File: config.mk
export PLATFORM = ihp-sg13g2
export DESIGN_NAME = binary_mul_13_1_uni
export DESIGN_NICKNAME = d
export VERILOG_FILES = /design/src/rtl/binary_mul_13_1_uni_pkg.sv /design/src/rtl/mul_csa_fa.sv /design/src/rtl/binary_mul_13_1_uni.sv
export SDC_FILE = /design/constraint.sdc
export NUM_CORES = 1
export LEC_CHECK = 0
export ABC_AREA = 0
export BUFFER_PORTS_ARGS = -buffer_cell sg13g2_buf_2
export CORE_MARGIN = 20
export CORE_UTILIZATION = 40
export CTS_CLUSTER_SIZE = 4
export DETAILED_ROUTE_END_ITERATION = 6
export PLACE_DENSITY_LB_ADDON = 0.3
export REMOVE_ABC_BUFFERS = 1
export SETUP_SLACK_MARGIN = 0.4
export SLEW_MARGIN = 10
export SYNTH_ARGS = -nofsm -noshare
export SYNTH_HDL_FRONTEND = slang
export SYNTH_HIERARCHICAL = 1
export SYNTH_SLANG_ARGS = --single-unit
File: constraint.sdc
create_clock -name clk -period 7.4 [get_ports clk]
set_input_delay 0 -clock clk [delete_from_list [all_inputs] [get_ports clk]]
set_output_delay 0 -clock clk [all_outputs]
set_load 0.03 [all_outputs]
File: src/rtl/binary_mul_13_1_uni_pkg.sv
// Shared constants and elaboration-time helpers for the 13x13 unsigned multiplier.
// W is the operand width, PW the full product width.
// The csa_* functions describe the shape of the 3:2 carry-save reduction tree.
package binary_mul_13_1_uni_pkg;

    localparam int W  = 13;
    localparam int PW = 2 * W;

    // Number of rows present at a given level of the reduction tree.
    // Each level compresses every complete group of three rows into two
    // (sum row + shifted carry row) and passes the leftover rows straight through.
    function automatic int csa_rows(input int w, input int lvl);
        int n;
        n = w;
        for (int k = 0; k < lvl; k++) begin
            n = 2 * (n / 3) + (n % 3);
        end
        return n;
    endfunction

    // Number of compression levels needed to bring w rows down to two.
    function automatic int csa_levels(input int w);
        int n;
        int l;
        n = w;
        l = 0;
        while (n > 2) begin
            n = 2 * (n / 3) + (n % 3);
            l++;
        end
        return l;
    endfunction

    // Index of the first row of a level in the flattened row store
    // (rows of all earlier levels are packed in front of it).
    function automatic int csa_base(input int w, input int lvl);
        int s;
        s = 0;
        for (int k = 0; k < lvl; k++) begin
            s += csa_rows(w, k);
        end
        return s;
    endfunction

endpackage

File: src/rtl/mul_csa_fa.sv
// 1-bit full adder, the building block of the carry-save tree and the final adder.
// Ports: a, b, ci - addend bits and carry in; s - sum bit; co - carry out.
// Purely combinational, no state, no handshaking.
module mul_csa_fa (
    input  logic a,
    input  logic b,
    input  logic ci,
    output logic s,
    output logic co
);

    assign s  = a ^ b ^ ci;
    assign co = (a & b) | (a & ci) | (b & ci);

endmodule

File: src/rtl/binary_mul_13_1_uni.sv
// Unsigned WxW multiplier (partial products, carry-save tree, ripple CPA) with one output register.
// Ports: clk, rst_n (async active-low), en (capture enable), A/B operands, P registered product.
// Latency 1 cycle, throughput 1 pair/cycle; en=0 holds P and ignores A/B.
module binary_mul_13_1_uni
    import binary_mul_13_1_uni_pkg::*;
#(
    parameter int W = binary_mul_13_1_uni_pkg::W
) (
    input  logic            clk,
    input  logic            rst_n,
    input  logic            en,
    input  logic [W-1:0]    A,
    input  logic [W-1:0]    B,
    output logic [2*W-1:0]  P
);

    localparam int PW     = 2 * W;
    localparam int NLVL   = csa_levels(W);
    localparam int NROWS  = csa_base(W, NLVL + 1);
    localparam int FBASE  = csa_base(W, NLVL);

    // Every row of every tree level lives in one flat vector, PW bits per row,
    // so each bit is driven exactly once and consumed exactly once.
    logic [NROWS*PW-1:0] rows;

    // ------------------------------------------------------------------
    // Partial products: row i = (A & {W{B[i]}}) << i
    // ------------------------------------------------------------------
    for (genvar i = 0; i < W; i++) begin : g_pp
        assign rows[i*PW +: PW] = {{W{1'b0}}, (A & {W{B[i]}})} << i;
    end

    // ------------------------------------------------------------------
    // Carry-save reduction tree.
    // All arithmetic is modulo 2^PW: the carry out of the top column is
    // discarded, which is exact because the true product always fits in PW bits.
    // ------------------------------------------------------------------
    for (genvar l = 0; l < NLVL; l++) begin : g_lvl
        localparam int N  = csa_rows(W, l);
        localparam int NG = N / 3;
        localparam int IB = csa_base(W, l);
        localparam int OB = csa_base(W, l + 1);

        for (genvar g = 0; g < NG; g++) begin : g_grp
            localparam int R0 = (IB + 3*g) * PW;
            localparam int R1 = R0 + PW;
            localparam int R2 = R1 + PW;
            localparam int S  = (OB + 2*g) * PW;
            localparam int C  = S + PW;

            // Carry row is the column carries shifted up by one.
            assign rows[C] = 1'b0;

            for (genvar b = 0; b < PW - 1; b++) begin : g_bit
                mul_csa_fa u_fa (
                    .a  (rows[R0 + b]),
                    .b  (rows[R1 + b]),
                    .ci (rows[R2 + b]),
                    .s  (rows[S + b]),
                    .co (rows[C + b + 1])
                );
            end

            // Top column: only the sum is kept.
            assign rows[S + PW - 1] = rows[R0 + PW - 1] ^ rows[R1 + PW - 1] ^ rows[R2 + PW - 1];
        end

        // Rows that do not complete a group of three pass to the next level unchanged.
        for (genvar k = 0; k < N % 3; k++) begin : g_pass
            assign rows[(OB + 2*NG + k)*PW +: PW] = rows[(IB + 3*NG + k)*PW +: PW];
        end
    end

    // ------------------------------------------------------------------
    // Final carry-propagate adder on the two remaining rows.
    // ------------------------------------------------------------------
    logic [PW-1:0] cpa_x;
    logic [PW-1:0] cpa_y;
    logic [PW-1:0] cpa_c;
    logic [PW-1:0] prod;

    assign cpa_x    = rows[FBASE*PW +: PW];
    assign cpa_y    = rows[(FBASE + 1)*PW +: PW];
    assign cpa_c[0] = 1'b0;

    for (genvar b = 0; b < PW - 1; b++) begin : g_cpa
        mul_csa_fa u_fa (
            .a  (cpa_x[b]),
            .b  (cpa_y[b]),
            .ci (cpa_c[b]),
            .s  (prod[b]),
            .co (cpa_c[b + 1])
        );
    end

    assign prod[PW-1] = cpa_x[PW-1] ^ cpa_y[PW-1] ^ cpa_c[PW-1];

    // ------------------------------------------------------------------
    // Output register
    // ------------------------------------------------------------------
    always_ff @(posedge clk or negedge rst_n) begin
        if (!rst_n) begin
            P <= '0;
        end else if (en) begin
            P <= prod;
        end
    end

endmodule

File: ihp-sg13g2_excerpts/config.mk
# Some lines of ihp-sg13g2/config.mk
# A value set with ?= is a default, which the design's own settings replace.
export DONT_USE_CELLS += \
sg13g2_lgcp_1 \
sg13g2_sighold \
sg13g2_slgcp_1 \
sg13g2_dfrbp_2
export IO_PLACER_V ?= Metal2
export IO_PLACER_H ?= Metal3
export MIN_ROUTING_LAYER    ?= Metal2
export MAX_ROUTING_LAYER    ?= Metal5
File: ihp-sg13g2_excerpts/tech.lef
# Some lines of ihp-sg13g2/lef/sg13g2_tech.lef
LAYER Metal1
  TYPE ROUTING ;
  DIRECTION HORIZONTAL ;
  PITCH 0.42 ;
  WIDTH 0.16 ;
END Metal1
LAYER Metal2
  TYPE ROUTING ;
  DIRECTION VERTICAL ;
  PITCH 0.48 ;
  WIDTH 0.20 ;
END Metal2
LAYER Metal3
  TYPE ROUTING ;
  DIRECTION HORIZONTAL ;
  PITCH 0.42 ;
  WIDTH 0.20 ;
END Metal3
LAYER Metal4
  TYPE ROUTING ;
  DIRECTION VERTICAL ;
  PITCH 0.48 ;
  WIDTH 0.20 ;
END Metal4
LAYER Metal5
  TYPE ROUTING ;
  DIRECTION HORIZONTAL ;
  PITCH 0.42 ;
  WIDTH 0.20 ;
END Metal5
# Some lines of ihp-sg13g2/lef/sg13g2_stdcell.lef
SITE CoreSite
  CLASS CORE ;
  SIZE 0.48 BY 3.78 ;
END CoreSite
File: ihp-sg13g2_excerpts/setRC.tcl
# Some lines of ihp-sg13g2/setRC.tcl
# kohm/um and pF/um, for estimates until the routed wires are extracted.
set_layer_rc -layer Metal2 -resistance 2.53519E-03 -capacitance 1.69121E-04
set_layer_rc -layer Metal3 -resistance 1.54329E-03 -capacitance 1.82832E-04
set_layer_rc -layer Metal4 -resistance 6.31424E-04 -capacitance 1.66454E-04
set_layer_rc -layer Metal5 -resistance 6.84051E-04 -capacitance 8.57431E-05
set_wire_rc -signal -resistance 2.07259E-03 -capacitance 1.73072E-04
set_wire_rc -clock -resistance 2.48603E-03 -capacitance 1.44812E-04
File: ihp-sg13g2_excerpts/cells.lib
/* An excerpt, not the whole library; the values are those that the flow read. It holds, for a
   selection of cell families, the type with the most instances after synthesis of the first run. It
   also covers part of the worst setup path after layout of the first run. Some of that path's arcs
   have their delay table, with only the index points near the path's slews and loads. Where several
   tables fit an arc's edges, the slowest sets its delay; tables that set no delay on this path are
   left out. Everything else is left out. */
/* ihp-sg13g2/lib/sg13g2_stdcell_typ_1p20V_25C.lib */
library (sg13g2_stdcell_typ_1p20V_25C) {
  delay_model : table_lookup;
  capacitive_load_unit (1,pf);
  leakage_power_unit : "1pW";
  time_unit : "1ns";
  voltage_unit : "1V";
  nom_temperature : 25;
  nom_voltage : 1.2;
  operating_conditions (sg13g2_stdcell_typ_1p20V_25C) {
    process : 1;
    temperature : 25;
    voltage : 1.2;
  }
  lu_table_template (TIMING_DELAY_7x7ds1) {
    variable_1 : input_net_transition;
    variable_2 : total_output_net_capacitance;
  }
  cell (sg13g2_a21oi_1) {
    area : 9.072;
    cell_leakage_power : 114.477;
    pin (Y) {
      direction : "output";
      function : "!((A1*A2)+B1)";
      timing () {
        related_pin : "B1";
        timing_sense : negative_unate;
        timing_type : combinational;
        when : "(A1 * !A2)";
        cell_fall (TIMING_DELAY_7x7ds1) {
          index_1 ("0.0966, 0.174");
          index_2 ("0.001, 0.0234");
          values ( \
            "0.0440485, 0.120523", \
            "0.0556424, 0.155019" \
          );
        }
      }
    }
    pin (A1) {
      direction : "input";
      capacitance : 0.00301392;
    }
    pin (A2) {
      direction : "input";
      capacitance : 0.00304949;
    }
    pin (B1) {
      direction : "input";
      capacitance : 0.00287829;
    }
  }
  cell (sg13g2_and2_1) {
    area : 9.072;
    pin (X) {
      direction : "output";
      function : "(A*B)";
      timing () {
        related_pin : "A";
        timing_sense : positive_unate;
        timing_type : combinational;
        cell_rise (TIMING_DELAY_7x7ds1) {
          index_1 ("0.0186, 0.0966");
          index_2 ("0.001, 0.0234, 0.039");
          values ( \
            "0.0662975, 0.135082, 0.178785", \
            "0.0984872, 0.168245, 0.211872" \
          );
        }
      }
    }
    pin (A) {
      direction : "input";
      capacitance : 0.00254256;
    }
    pin (B) {
      direction : "input";
      capacitance : 0.00253612;
    }
  }
  cell (sg13g2_buf_2) {
    area : 9.072;
    pin (X) {
      direction : "output";
      function : "A";
      timing () {
        related_pin : "A";
        timing_sense : positive_unate;
        timing_type : combinational;
        cell_rise (TIMING_DELAY_7x7ds1) {
          index_1 ("0.0186, 0.0966");
          index_2 ("0.001, 0.0468");
          values ( \
            "0.0560683, 0.126202", \
            "0.0935084, 0.164723" \
          );
        }
      }
    }
    pin (A) {
      direction : "input";
      capacitance : 0.00261926;
    }
  }
  cell (sg13g2_nor2_1) {
    area : 7.2576;
    cell_leakage_power : 82.9235;
    pin (Y) {
      direction : "output";
      function : "!(A+B)";
      timing () {
        related_pin : "B";
        timing_sense : negative_unate;
        timing_type : combinational;
        cell_rise (TIMING_DELAY_7x7ds1) {
          index_1 ("0.0186, 0.0966");
          index_2 ("0.001, 0.0234");
          values ( \
            "0.0354437, 0.167884", \
            "0.0583183, 0.203188" \
          );
        }
      }
    }
    pin (A) {
      direction : "input";
      capacitance : 0.00304068;
    }
    pin (B) {
      direction : "input";
      capacitance : 0.00291906;
    }
  }
  cell (sg13g2_xnor2_1) {
    area : 14.5152;
    cell_leakage_power : 194.767;
    pin (Y) {
      direction : "output";
      function : "!(A^B)";
      timing () {
        related_pin : "A";
        timing_sense : positive_unate;
        timing_type : combinational;
        when : "B";
        cell_fall (TIMING_DELAY_7x7ds1) {
          index_1 ("0.0186, 0.0966, 0.174");
          index_2 ("0.001, 0.0234");
          values ( \
            "0.071193, 0.16795", \
            "0.106734, 0.203694", \
            "0.130174, 0.227612" \
          );
        }
      }
      timing () {
        related_pin : "A";
        timing_sense : non_unate;
        timing_type : combinational;
        cell_fall (TIMING_DELAY_7x7ds1) {
          index_1 ("0.0186, 0.0966");
          index_2 ("0.001, 0.0234");
          values ( \
            "0.0484446, 0.143705", \
            "0.0771565, 0.180533" \
          );
        }
      }
    }
    pin (A) {
      direction : "input";
      capacitance : 0.00562179;
    }
    pin (B) {
      direction : "input";
      capacitance : 0.00508831;
    }
  }
}
Word level (Yosys, flattened, before mapping)
Index checks and enable logic that the tools add are counted.

Register bits after elaboration: 26. Input port bits: 29. Memory bits (writable): 0. Latch bits: 0. Output and inout bits: 26. Memories kept: 0. Word-level logic and storage cells: 1081. Memory bits (read-only): 0.

Bitwise gates (word level): 1080. $lt $le $gt $ge: 0. $mul: 0. Shift operators: 0. Equality and inequality tests: 0. Mux-type cells: 0. Div/mod/pow operators: 0. Reductions and logical operators: 0. $add $sub $neg: 0.

Operators with widths (count): bitwise AND 1 bit (462); XOR 1 bit (323); OR 1 bit (282); bitwise AND 13 bit (13).

Depth between registers and ports, before layout
Gate-level depths: netlist of the first run.

Depth in word-level cells: 68. Depth in mapped cells: 63. Mapped depth without buffers: 63.

Hierarchy
The synthesis of the first run kept the hierarchy.

By module, submodules not included: mul_csa_fa (times used 300, seq. area each 0.0 um^2, cells each 5, area each 52.6 um^2); binary_mul_13_1_uni (times used 1, seq. area each 1273.7 um^2, cells each 263, area each 3659.6 um^2).

Least setup slack after synthesis of the first run
OpenSTA, ideal clock, no wires.

Path kind: input-to-reg. Start: input A[0]. End: register P[25]. Setup time: 0.123 ns. Setup slack: 1.953 ns. Data required time: 7.277 ns. Stages: 55. Path buffers: 1. Arrival: 5.324 ns. Path through: buf_1 > and2_1 > xnor2_1 > xnor2_1 > a21oi_1 > nor2_1 > xnor2_1 > xnor2_1 > a21oi_1 > nor2_1 > xnor2_1 > xnor2_1 > a21oi_1 > nor2_1 > a21oi_1 > nor2_1 > a21oi_1 > nor2_1 > [... 19 more ...] > nor2_1 > a21oi_1 > nor2_1 > a21oi_1 > nor2_1 > a21oi_1 > nor2_1 > a21oi_1 > nor2_1 > a21oi_1 > nor2_1 > a21oi_1 > nor2_1 > xnor2_1 > xnor2_1 > xnor2_1 > xnor2_1 > a21oi_1.

Elaborated cells between the ends (all ways): 307. Those cells by class: bitwise: 307.

RTL lines: start: declaration (line binary_mul_13_1_uni.sv:12) `input logic [W-1:0] A,`; bitwise AND 13 bit (*) (line binary_mul_13_1_uni.sv:30) `assign rows[i*PW +: PW] = {{W{1'b0}}, (A & {W{B[i]}})} << i;`; via rows[108] (line binary_mul_13_1_uni.sv:24) `logic [NROWS*PW-1:0] rows;`; XOR 1 bit (*) (line mul_csa_fa.sv:12) `assign s = a ^ b ^ ci;`; via rows[394] (line binary_mul_13_1_uni.sv:24); bitwise AND 1 bit (line mul_csa_fa.sv:13) `assign co = (a & b) | (a & ci) | (b & ci);`; OR 1 bit (line mul_csa_fa.sv:13); OR 1 bit (*) (line mul_csa_fa.sv:13); via rows[603] (line binary_mul_13_1_uni.sv:24); [... 2 more ...]; via rows[733] (line binary_mul_13_1_uni.sv:24); [... 1 more ...]; via rows[864] (line binary_mul_13_1_uni.sv:24); [... 1 more ...]; via cpa_x[6] (line binary_mul_13_1_uni.sv:77) `logic [PW-1:0] cpa_x;`; [... 1 more ...]; via cpa_c[7] (line binary_mul_13_1_uni.sv:79) `logic [PW-1:0] cpa_c;`; [... 3 more ...]; via cpa_c[8] (line binary_mul_13_1_uni.sv:79); [... 3 more ...]; via cpa_c[9] (line binary_mul_13_1_uni.sv:79); [... 3 more ...]; via cpa_c[10] (line binary_mul_13_1_uni.sv:79); [... 3 more ...]; via cpa_c[11] (line binary_mul_13_1_uni.sv:79); [... 3 more ...]; via cpa_c[12] (line binary_mul_13_1_uni.sv:79); [... 3 more ...]; via cpa_c[13] (line binary_mul_13_1_uni.sv:79); [... 3 more ...]; via cpa_c[14] (line binary_mul_13_1_uni.sv:79); [... 3 more ...]; via cpa_c[15] (line binary_mul_13_1_uni.sv:79); [... 3 more ...]; via cpa_c[16] (line binary_mul_13_1_uni.sv:79); [... 3 more ...]; via cpa_c[17] (line binary_mul_13_1_uni.sv:79); [... 3 more ...]; via cpa_c[18] (line binary_mul_13_1_uni.sv:79); [... 3 more ...]; via cpa_c[19] (line binary_mul_13_1_uni.sv:79); [... 3 more ...]; via cpa_c[20] (line binary_mul_13_1_uni.sv:79); [... 3 more ...]; via cpa_c[21] (line binary_mul_13_1_uni.sv:79); [... 3 more ...]; via cpa_c[22] (line binary_mul_13_1_uni.sv:79); [... 3 more ...]; via cpa_c[23] (line binary_mul_13_1_uni.sv:79); [... 1 more ...]; OR 1 bit (line mul_csa_fa.sv:13); OR 1 bit (*) (line mul_csa_fa.sv:13); via cpa_c[24] (line binary_mul_13_1_uni.sv:79); bitwise AND 1 bit (line mul_csa_fa.sv:13); OR 1 bit (line mul_csa_fa.sv:13); OR 1 bit (*) (line mul_csa_fa.sv:13); via cpa_c[25] (line binary_mul_13_1_uni.sv:79); XOR 1 bit (*) (line binary_mul_13_1_uni.sv:96) `assign prod[PW-1] = cpa_x[PW-1] ^ cpa_y[PW-1] ^ cpa_c[PW-1];`; end signal: assignment (line binary_mul_13_1_uni.sv:105) `P <= prod;`; end: declaration (line binary_mul_13_1_uni.sv:14) `output logic [2*W-1:0] P`.

Mark *: on every way through the listed nets, which the timed path passes. The rest lies on a longest branch. A chain may end at the register's enable or synchronous reset.

Worst setup path in the final report of the first run
Same ends and word-level chain as after synthesis.

Use of the excerpt's cells after synthesis of the first run
Cells by type: xnor2_1 (count 611, area of all instances 8868.8 um^2); nor2_1 (count 601, area of all instances 4361.8 um^2); a21oi_1 (count 301, area of all instances 2730.7 um^2); and2_1 (count 169, area of all instances 1533.2 um^2); buf_2 (count 3, area of all instances 27.2 um^2); types not in the excerpt (4) (count 78, area of all instances 1923.3 um^2); total (count 1763, area of all instances 19444.9 um^2).

Worst setup path after layout of the first run, arc by arc
Extracted parasitics: loads include the wires, and delays are computed at the effective capacitance, not at the whole load.

Path kind: input-to-reg. Arrival at the input port: 0.0000 ns.

Arcs: buf_2 (arc A -> X, edges rise -> rise, input wire delay 0.0000 ns, input transition 0.0001 ns, load capacitance 0.0278 pF, cell delay 0.0878 ns); buf_2 (arc A -> X, edges rise -> rise, input wire delay 0.0005 ns, input transition 0.0654 ns, load capacitance 0.0372 pF, cell delay 0.1338 ns); and2_1 (arc A -> X, edges rise -> rise, input wire delay 0.0013 ns, input transition 0.0854 ns, load capacitance 0.0164 pF, cell delay 0.1415 ns); xnor2_1 (arc B -> Y, edges rise -> fall, input wire delay 0.0002 ns, input transition 0.0777 ns, load capacitance 0.0063 pF, cell delay 0.0858 ns); xnor2_1 (arc B -> Y, edges fall -> rise, input wire delay 0.0000 ns, input transition 0.0566 ns, load capacitance 0.0168 pF, cell delay 0.1570 ns); a21oi_1 (arc A1 -> Y, edges rise -> fall, input wire delay 0.0002 ns, input transition 0.1665 ns, load capacitance 0.0032 pF, cell delay 0.0973 ns); nor2_1 (arc B -> Y, edges fall -> rise, input wire delay 0.0000 ns, input transition 0.0642 ns, load capacitance 0.0136 pF, cell delay 0.1276 ns); xnor2_1 (arc B -> Y, edges rise -> rise, input wire delay 0.0001 ns, input transition 0.1312 ns, load capacitance 0.0058 pF, cell delay 0.1245 ns); xnor2_1 (arc B -> Y, edges rise -> rise, input wire delay 0.0000 ns, input transition 0.0918 ns, load capacitance 0.0117 pF, cell delay 0.1405 ns); a21oi_1 (arc B1 -> Y, edges rise -> fall, input wire delay 0.0001 ns, input transition 0.1282 ns, load capacitance 0.0032 pF, cell delay 0.0570 ns); nor2_1 (arc B -> Y, edges fall -> rise, input wire delay 0.0000 ns, input transition 0.0512 ns, load capacitance 0.0134 pF, cell delay 0.1210 ns); xnor2_1 (arc B -> Y, edges rise -> fall, input wire delay 0.0001 ns, input transition 0.1276 ns, load capacitance 0.0066 pF, cell delay 0.1017 ns); [... 32 more ...]; nor2_1 (arc B -> Y, edges fall -> rise, input wire delay 0.0000 ns, input transition 0.0629 ns, load capacitance 0.0135 pF, cell delay 0.1262 ns); a21oi_1 (arc A1 -> Y, edges rise -> fall, input wire delay 0.0001 ns, input transition 0.1299 ns, load capacitance 0.0039 pF, cell delay 0.0912 ns); nor2_1 (arc B -> Y, edges fall -> rise, input wire delay 0.0000 ns, input transition 0.0609 ns, load capacitance 0.0154 pF, cell delay 0.1375 ns); a21oi_1 (arc A1 -> Y, edges rise -> fall, input wire delay 0.0002 ns, input transition 0.1450 ns, load capacitance 0.0035 pF, cell delay 0.0932 ns); nor2_1 (arc B -> Y, edges fall -> rise, input wire delay 0.0000 ns, input transition 0.0617 ns, load capacitance 0.0138 pF, cell delay 0.1277 ns); a21oi_1 (arc A1 -> Y, edges rise -> fall, input wire delay 0.0001 ns, input transition 0.1322 ns, load capacitance 0.0045 pF, cell delay 0.0950 ns); nor2_1 (arc B -> Y, edges fall -> rise, input wire delay 0.0000 ns, input transition 0.0641 ns, load capacitance 0.0067 pF, cell delay 0.0845 ns); xnor2_1 (arc A -> Y, edges rise -> fall, input wire delay 0.0001 ns, input transition 0.0781 ns, load capacitance 0.0061 pF, cell delay 0.0934 ns); xnor2_1 (arc A -> Y, edges fall -> fall, input wire delay 0.0000 ns, input transition 0.0583 ns, load capacitance 0.0058 pF, cell delay 0.1098 ns); xnor2_1 (arc B -> Y, edges fall -> fall, input wire delay 0.0000 ns, input transition 0.0569 ns, load capacitance 0.0062 pF, cell delay 0.1090 ns); xnor2_1 (arc A -> Y, edges fall -> fall, input wire delay 0.0000 ns, input transition 0.0606 ns, load capacitance 0.0039 pF, cell delay 0.1028 ns); a21oi_1 (arc A2 -> Y, edges fall -> rise, input wire delay 0.0000 ns, input transition 0.0479 ns, load capacitance 0.0022 pF, cell delay 0.0728 ns).

Arrival: 6.1502 ns. Data required time: 7.4388 ns. Setup slack: 1.2886 ns.

==> flow_summary.toml, run 1 <==
[route]
drt-vias-per-instance = 4.64
drc = 0
detailed_routing_iteration_count_for_the_pre_antenna_repair_pass = 4
avgRoutedWirePerCell_um = 15.5
detailedRoute.firstIterationViolations = 354
finalWirelength_um = 35400
antenna_left = 0
detailroute.via_count = 10569

[die]
rows = 57
num_io_pins = 55
initial_core_util = 0.410
die_area_um2 = 67800
floorplan.core_area_um2 = 47500
floorplan.die.height_um = 260
die-width_um = 260
well_tap_count = 0

[grt]
groute.usage.overall = 0.0688
wire_length_of_the_first_global_routing_pass_um = 58400
grt_start_max_net_pins = 9
antenna_found_initial = 0
grt_overflow = 0
grt_pass1_vias = 10256

[timing]
final_report_max_slew_violation_count = 0
timing.final.hold_violations = 0
fin_setup_tns_ns = 0
min_cycle_time_layout_ns = 6.11
fmax_mhz = 164
unrepaired_setup_endpoints_after_global_routing = "no"
setup_viol_count_final = 0
fin_worst_skew_ns = 0
worst_slew_pin_slew_ns = 0.280
timing.final.ws_setup_ns = 1.29
drv_fanout = 0
layout_worst_path_cycle_share = 0.826
max-slew-margin-rel = 0.888

[layout]
largest_register_ff_count = 26
seq_area_um2 = 1270
postLayoutCoreUtil = 0.493
drive_above_1_share = 0.0276
fill_cells = 3046
area_growth_pct = 20.2
layout.cells.non_filler = 2280
final_net_count = 2309
antenna-diode-count = 0
multi_input_comb_area_um2 = 18000
reg.largest.list = "P: 26 flops"
register_containing_the_most_flip_flops_in_the_final_layout = "P"

[cts]
tritoncts_num_sinks = 26
clk_path_buf_depth = 2
clock_tree.root_cell = "sg13g2_buf_8"
cts-buffers-inserted = 5
worst_setup_hold_path_clk_slew_ns = 0.05
cts_hold_buf = 0
htree_levels = 2
clk_latency_ns = 0.15
post-cts-setup-buffer-count = 0
cts_tree = "built"
cts_resized = 0

[setup_path]
worst_setup_path_class = "primary input to register"
required_time_reported_for_the_critical_path_endpoint_ns = 7.44
ff2ff_setup_slack_ns = 6.97
start_kind = "primary input"
cp_data_arrival_time_ns = 6.15
cp_max_fo = 8
timing.critical_path.slowest_stage_cell = "sg13g2_xnor2_1"
crit_top_cell = "sg13g2_a21oi_1"
setup.worst_path.end_class = "register"
slowest_delay_ns = 0.16

[synthesis]
synth_area_um2 = 19400
synth-seq-cells = 26
synthesis.area_per_instance_um2 = 11.0
synth_area_leader_cell = "sg13g2_xnor2_1"
post_synth_inst_count = 1763
synth.top_cells.by_area = "sg13g2_xnor2_1 46%, sg13g2_nor2_1 22%, sg13g2_a21oi_1 14%"
synthDistinctLibCells = 9
yosysSeqAreaShare = 0.0655
synth.yosys.warnings = 303
synth_top_area_share = 0.456

[power]
post-layout-total-power_w = 0.00410
cellLeakagePower_nw = 1550
worst_ir_drop_vdd_mv = 21.6
power.density_nw_per_um2 = 176

[worst_hold_path]
worstHoldPathType = "primary input to asynchronous set/reset pin"

[placed_design]
detailed_place_hpwl_um = 30800
io_buffers = 54
pre_cts_setup_slack_ns = 0.873
gp_congestion = 0.491
placed_cells_incl_taps = 2273

[job]
drv.max_cap_violation_count = 0

[outcome]
outcome = "complete, no violations"
-- stage by stage --
step | hold slack (ns) | instance area, µm²
after floorplan | 0.0719 | 22500
after global placement | 0.272 | 23200
after detailed placement | 0.269 | 23200
after CTS | 0.0897 | 23400
after global routing | 0.0822 | 23400
final | 0.0965 | 23400
-- final timing paths --
check / cells after the start / start / to
min in group clk: 2 / en / P[15]$_DFFE_PN0P_
hold reg to reg: 1 / P[4]$_DFFE_PN0P_ / P[4]$_DFFE_PN0P_
setup reg to reg: 2 / P[25]$_DFFE_PN0P_ / P[25]$_DFFE_PN0P_
hold / removal: 1 / rst_n / P[16]$_DFFE_PN0P_
max in group asynchronous: 3 / rst_n / P[2]$_DFFE_PN0P_
setup / recovery: 56 / A[0] / P[25]$_DFFE_PN0P_
-- power by group --
group / internal (W) / switching [W] / total, W
combinational: 0.00164 / 0.00194 / 0.00358
clock: 0.0000513 / 0.0000547 / 0.000107
sequential: 0.000391 / 0.0000224 / 0.000414
total: 0.00208 / 0.00202 / 0.00410
-- layout make-up --
class,count,share of cell area
Sequential cell,26,0.0545
Multi-Input combinational cell,1707,0.768
Tie cell,454,0.141
Clock inverter,2,0.000466
Timing Repair Buffer,86,0.0310
Clock buffer,5,0.00504
-- kinds of logic after synthesis --
family	after synthesis	synth area share
xor+xnor	611	0.456
buf+inv	29	0.0111
flops	26	0.0655
mux	25	0.0233
compound gates	301	0.140
simple gates	770	0.303
other cells	1	0.000373
-- synthesized netlist by cell type, drive strengths merged --
cell type	n
xnor2	611
nor2	601
a21oi	301
and2	169
buf	29
dfrbpq	26
mux2	25
tielo	1
-- layout by cell type (no fill, tap or decap) --
| cell | synthesis | routed |
|---|---|---|
| sg13g2_tielo | 1 | 454 |
| sg13g2_buf_8 | 0 | 5 |
| sg13g2_a21oi_1 | 301 | 301 |
| sg13g2_dfrbpq_1 | 26 | 26 |
| sg13g2_nor2_1 | 601 | 598 |
| sg13g2_nor2_2 | 0 | 3 |
| sg13g2_buf_2 | 3 | 55 |
| sg13g2_xnor2_1 | 611 | 611 |
| sg13g2_mux2_1 | 25 | 25 |
| sg13g2_inv_1 | 0 | 2 |
| sg13g2_buf_1 | 26 | 31 |
| sg13g2_and2_1 | 169 | 169 |
-- routing by layer --
metal   track usage  routed length [µm]
Metal2        0.174               20700
Metal3        0.108               14200
Metal4            0                 532
Metal5            0                   0
-- critical path, delay by kind of cell --
kind	cells	cell delay, ns
and+or+nand+nor	22	2.79
AOI/OAI and AO/OA	22	1.95
buffers and inverters	2	0.22
xor gates and xnor gates	10	1.15
(Power assumes the default switching activity.)
==> inputs of run 2 (changes only) <==
clock period = 5.4 ns   (was 7.4 ns; I/O delays follow)
==> run 2 against run 1 <==
Net effect:
- utilization is 3.2 points higher
- global-route usage is 0.54 points higher
- hold slack better by 0.025 ns
- critical endpoint unchanged
- largest cell class unchanged
==> flow_summary.toml, run 2 (same netlist as run 1, synthesis figures left out) <==
[timing]
unrepaired_setup_endpoints_after_global_routing = "yes"
setup_viol_count_final = 0
timing.final.hold_violations = 0
max-slew-margin-rel = 0.882
fmax_mhz = 203
layout_worst_path_cycle_share = 0.913
min_cycle_time_layout_ns = 4.93
drv_fanout = 0
final_report_max_slew_violation_count = 0
fin_worst_skew_ns = 0
worst_slew_pin_slew_ns = 0.295

[setup_path]
timing.critical_path.slowest_stage_cell = "sg13g2_xnor2_1"
worst_setup_path_startpoint = "B[4]"
required_time_reported_for_the_critical_path_endpoint_ns = 5.44
worst_setup_path_class = "primary input to register"
setup.worst_path.end_class = "register"
start_kind = "primary input"
cp_data_arrival_time_ns = 4.97
r2r.worst_path.cells = 1
critical_path_sink = "P[25]$_DFFE_PN0P_"
worstReg2RegStart = "P[13]$_DFFE_PN0P_"
cp_max_fo = 3
worst_r2r_dst = "P[13]$_DFFE_PN0P_"
ff2ff_setup_slack_ns = 4.96
slowest_delay_ns = 0.16

[outcome]
outcome = "complete, no violations"

[cts]
clk_latency_ns = 0.15
tritoncts_num_sinks = 26
clock_tree.root_cell = "sg13g2_buf_8"
htree_levels = 2
cts_hold_buf = 0
clk_path_buf_depth = 2
worst_setup_hold_path_clk_slew_ns = 0.04
cts-buffers-inserted = 5
cts_tree = "built"

[die]
num_io_pins = 55
initial_core_util = 0.410
rows = 57
die_area_um2 = 67800
floorplan.die.height_um = 260
well_tap_count = 0
die-width_um = 260
floorplan.core_area_um2 = 47500

[route]
drt-vias-per-instance = 4.60
detailedRoute.firstIterationViolations = 471
finalWirelength_um = 38300
drc = 0
detailed_routing_iteration_count_for_the_pre_antenna_repair_pass = 5
antenna_left = 0
avgRoutedWirePerCell_um = 15.7
detailroute.via_count = 11217

[layout]
final_cell_mix = "611 x sg13g2_xnor2_1, 573 x sg13g2_nor2_1, 454 x sg13g2_tielo"
area_growth_pct = 28.1
largest_register_ff_count = 26
drive_above_1_share = 0.0504
register_containing_the_most_flip_flops_in_the_final_layout = "P"
fill_cells = 2992
final_common_cell = "sg13g2_xnor2_1"
reg.largest.list = "P: 26 flops"
final_net_count = 2468
antenna-diode-count = 0
postLayoutCoreUtil = 0.525

[worst_hold_path]
worstHoldPathType = "primary input to asynchronous set/reset pin"

[grt]
wire_length_of_the_first_global_routing_pass_um = 62400
grt_overflow = 0
antenna_found_initial = 0
groute.usage.overall = 0.0741
grt_pass1_vias = 10614
grt_start_max_net_pins = 9

[job]
drv.max_cap_violation_count = 0

[placed_design]
gp_congestion = 0.499
io_buffers = 54
detailed_place_hpwl_um = 33300
## run 2: cell types whose count changed in the layout (fill, tap and decap cells not counted)
cell / delta
sg13g2_buf_2: +9
sg13g2_buf_8: +2
sg13g2_nor2_1: -25
sg13g2_nor2_2: +25
sg13g2_a21oi_1: -21
sg13g2_buf_16: +3
sg13g2_buf_1: +145
sg13g2_a21oi_2: +21
## run 2: area by class of cell
| cell class | instances | area (µm²) | area share |
|---|---|---|---|
| clock buffer | 5 | 118 | 0.00474 |
| timing repair buffer | 245 | 2040 | 0.0820 |
| multi-input combinational | 1707 | 18200 | 0.729 |
| clock inverter | 2 | 10.9 | 0.000437 |
| tie | 454 | 3290 | 0.132 |
| sequential | 26 | 1270 | 0.0511 |
## run 2: through the flow
| stage | instance area, µm² | TNS [ns] | std cells | setup WS [ns] | hold WS (ns) |
|---|---|---|---|---|---|
| final | 24900 | 0 | 2439 | 0.471 | 0.121 |
| after detailed placement | 24300 | -0.612 | 2417 | -0.464 | 0.272 |
| after floorplan | 22500 | 0 | 2187 | 0.105 | 0.0719 |
| after global routing | 24900 | 0 | 2439 | 0.0330 | 0.107 |
| after CTS | 24600 | 0 | 2430 | 0.406 | 0.104 |
| after global placement | 24300 | -0.300 | 2417 | -0.300 | 0.271 |
## run 2: worst min-delay path by stage
stage	from	endpoint	slack (ns)	depth (start not counted)
2_1_floorplan	en	P[25]$_DFFE_PN0P_	0.07	1
3_3_place_gp	P[18]$_DFFE_PN0P_	P[18]	0.27	1
3_5_place_dp	P[18]$_DFFE_PN0P_	P[18]	0.27	1
4_1_cts	rst_n	P[15]$_DFFE_PN0P_	0.10	1
5_1_grt	rst_n	P[14]$_DFFE_PN0P_	0.11	1
6_report	rst_n	P[15]$_DFFE_PN0P_	0.12	1
## run 2: critical path: cells and delay by family
kind	cells	cell delay, ns
buffers and inverters	4	0.36
AND/OR/NAND/NOR	22	1.97
AO/OA/AOI/OAI	22	1.61
XOR/XNOR	9	1.00
## run 2: routing by layer
layer   wire length (µm)  part of all wire  track usage
Metal5                 0                 0            0
Metal2             22700              0.59        0.200
Metal3             14400              0.38        0.106
Metal4              1230             0.032      0.00114
## run 2: what timing repair did
item / 4_1_cts / 5_1_grt
resized for setup: 23 / 37
endpoints found under the setup margin: 4 / 4
pin swaps: 10 / 34
setup buffers: 6 / 9
Power of run 2 is left out: the tool's default activity adds up to more than one toggle a clock period on the data nets, which glitch-free logic cannot reach.
==> inputs of run 3 (changes only) <==
CORE_UTILIZATION = 59   (was 40)
MAX_ROUTING_LAYER = Metal4   (was default)
SYNTH_HIERARCHICAL = default   (was 1)
==> run 3 against run 2 <==
Net effect:
- critical path depth is 33 lower
- highest routed layer unchanged
- global-route usage rose by 5.3 points
- area after synthesis is 26% lower
- die area decreased by 43%
- wire length decreased by 29%
==> flow_summary.toml, run 3 <==
[layout]
postLayoutCoreUtil = 0.621
final_common_cell = "sg13g2_nand2_1"
final_cell_mix = "239 x sg13g2_nand2_1, 199 x sg13g2_xnor2_1, 131 x sg13g2_o21ai_1"
antenna-diode-count = 0
largest_register_ff_count = 26
area_growth_pct = 1.68
register_containing_the_most_flip_flops_in_the_final_layout = "P"
reg.largest.list = "P: 26 flops"
drive_above_1_share = 0.0504
final_net_count = 1398

[synthesis]
yosysSeqAreaShare = 0.0884
synth-seq-cells = 26
synth.top_cells.by_area = "sg13g2_xnor2_1 20%, sg13g2_nand2_1 12%, sg13g2_dfrbpq_1 8.8%"
synthDistinctLibCells = 34
synth_top_area_share = 0.201
synth_most_common_cell = "sg13g2_nand2_1"
synthesis.area_per_instance_um2 = 10.9
synth.yosys.warnings = 1
synth-main-ff-cell = "sg13g2_dfrbpq_1"
post_synth_inst_count = 1323
synth_area_um2 = 14400
post_synth_most_frequent_cells = "239 x sg13g2_nand2_1, 199 x sg13g2_xnor2_1, 131 x sg13g2_o21ai_1"
synth_area_leader_cell = "sg13g2_xnor2_1"

[timing]
fin_setup_tns_ns = 0
min_cycle_time_layout_ns = 3.79
worst_slew_pin_slew_ns = 0.356
fin_worst_skew_ns = 0
layout_worst_path_cycle_share = 0.702
worst_hold_slack_ns = 0.0534
max-slew-margin-rel = 0.858
timing.final.hold_violations = 0
fmax_mhz = 264
setup_viol_count_final = 0
unrepaired_setup_endpoints_after_global_routing = "no"
drv_fanout = 0
final_report_max_slew_violation_count = 0

[power]
cellLeakagePower_nw = 620
power.density_nw_per_um2 = 181
worst_ir_drop_vdd_mv = 3.59

[setup_path]
worst_r2r_dst = "P[11]$_DFFE_PN0P_"
required_time_reported_for_the_critical_path_endpoint_ns = 5.43
timing.critical_path.slowest_stage_cell = "sg13g2_o21ai_1"
critical_path_sink = "P[24]$_DFFE_PN0P_"
cp_cell_sequence = "buf_2 > buf_1 > buf_1 > a22oi_1 > o21ai_1 > xor2_1 > xor2_1 > o21ai_1 > and3_2 > or2_1 > a221oi_1 > xnor2_1 > o21ai_1 > nand3_1 > o21ai_1 > nand4_1 > nand4_1 > a221oi_1 > o21ai_1 > a21oi_1 > o21ai_1 > a21oi_1 > xor2_1 > mux2_1"
cp_data_arrival_time_ns = 3.82
crit_top_cell = "sg13g2_o21ai_1"
cp_max_fo = 8
r2r.worst_path.cells = 2
slowest_delay_ns = 0.27
ff2ff_setup_slack_ns = 4.99
worstReg2RegStart = "P[11]$_DFFE_PN0P_"
worst_setup_path_startpoint = "B[7]"
worst_setup_path_class = "primary input to register"
setup.worst_path.end_class = "register"
start_kind = "primary input"

[die]
initial_core_util = 0.611
floorplan.die.height_um = 196
die_area_um2 = 38500
well_tap_count = 0
die-width_um = 196
num_io_pins = 55
rows = 40
floorplan.core_area_um2 = 23600

[cts]
post-cts-setup-buffer-count = 0
clock_tree.root_cell = "sg13g2_buf_8"
clk_path_buf_depth = 2
cts_tree = "built"
worst_setup_hold_path_clk_slew_ns = 0.03
cts-buffers-inserted = 5
tritoncts_num_sinks = 26
cts_resized = 0
clk_latency_ns = 0.14
htree_levels = 2
cts_hold_buf = 0

[route]
avgRoutedWirePerCell_um = 19.9
detailedRoute.firstIterationViolations = 359
detailroute.via_count = 8193
finalWirelength_um = 27300
antenna_left = 0
detailed_routing_iteration_count_for_the_pre_antenna_repair_pass = 4
drc = 0
drt-vias-per-instance = 5.98

[grt]
groute.usage.overall = 0.127
antenna_found_initial = 0
wire_length_of_the_first_global_routing_pass_um = 44000
grt_start_max_net_pins = 9
grt_overflow = 0
grt_pass1_vias = 7872

[outcome]
outcome = "complete, no violations"

[job]
drv.max_cap_violation_count = 0

[placed_design]
io_buffers = 54
gp_congestion = 0.621
detailed_place_hpwl_um = 23400

[worst_hold_path]
worstHoldPathType = "primary input to register"
run 3: cell count changes in the layout (fill, tap and decap cells not counted), sizes merged, moves of 70 or more:
| cell | previous run | this run |
|---|---|---|
| nor2 | 601 | 82 |
| tielo | 454 | 0 |
| xnor2 | 611 | 199 |
| nand2 | 0 | 242 |
| a21oi | 301 | 87 |
| o21ai | 0 | 131 |
| and2 | 169 | 49 |
| buf | 250 | 137 |
| xor2 | 0 | 70 |
run 3: area by class of cell:
type | instances | area, µm²
Inverter | 47 | 256
Clock buffer | 5 | 118
Timing Repair Buffer | 132 | 1060
Clock inverter | 2 | 10.9
Multi-Input combinational cell | 1157 | 11900
Fill cell | 1365 | 8940
Sequential cell | 26 | 1270
run 3: critical path, delay by kind of cell:
family / cells / cell delay, ns
AOI/OAI and AO/OA: 11 / 1.66
muxes: 1 / 0.12
and+or+nand+nor: 5 / 0.80
xor gates and xnor gates: 4 / 0.76
buffers and inverters: 3 / 0.48
run 3: logic make-up after synthesis:
group / count (synthesis) / synth area share
and+or+nand+nor: 573 / 0.330
buffers and inverters: 140 / 0.0833
AOI/OAI and AO/OA: 297 / 0.205
DFF: 26 / 0.0884
xor gates and xnor gates: 269 / 0.271
muxes: 18 / 0.0227
run 3: worst min-delay path by stage:
stage | slack (ns) | depth (start not counted) | end | from
after floorplan | 0.07 | 1 | P[11]$_DFFE_PN0P_ | en
after global placement | 0.21 | 2 | P[3]$_DFFE_PN0P_ | en
after detailed placement | 0.20 | 2 | P[3]$_DFFE_PN0P_ | en
after CTS | 0.05 | 2 | P[3]$_DFFE_PN0P_ | en
after global routing | 0.07 | 2 | P[3]$_DFFE_PN0P_ | en
final | 0.05 | 2 | P[3]$_DFFE_PN0P_ | en
run 3: power by group:
part	switching [W]	internal, W	total (W)
combinational	0.00120	0.000909	0.00211
clock	0.0000434	0.0000694	0.000113
sequential	0.0000236	0.000404	0.000428
run 3: layer usage:
layer	part of all wire	vias to the layer above	routed length (µm)	GRT usage
Metal4	0.027	0	741	0
Metal2	0.50	3572	13600	0.211
Metal3	0.47	145	13000	0.160
Metal5	0	-	0	-
Metal1	-	4476	-	-
run 3: through the flow:
step                      power, W  setup WS, ns  instances  area, µm²
after global routing       0.00291          1.26       1369      14600
after floorplan            0.00211          2.41       1230      13500
after detailed placement   0.00254          1.51       1362      14500
after global placement     0.00249          1.66       1362      14500
after CTS                  0.00266          1.67       1369      14600
final                      0.00265          1.61       1369      14600
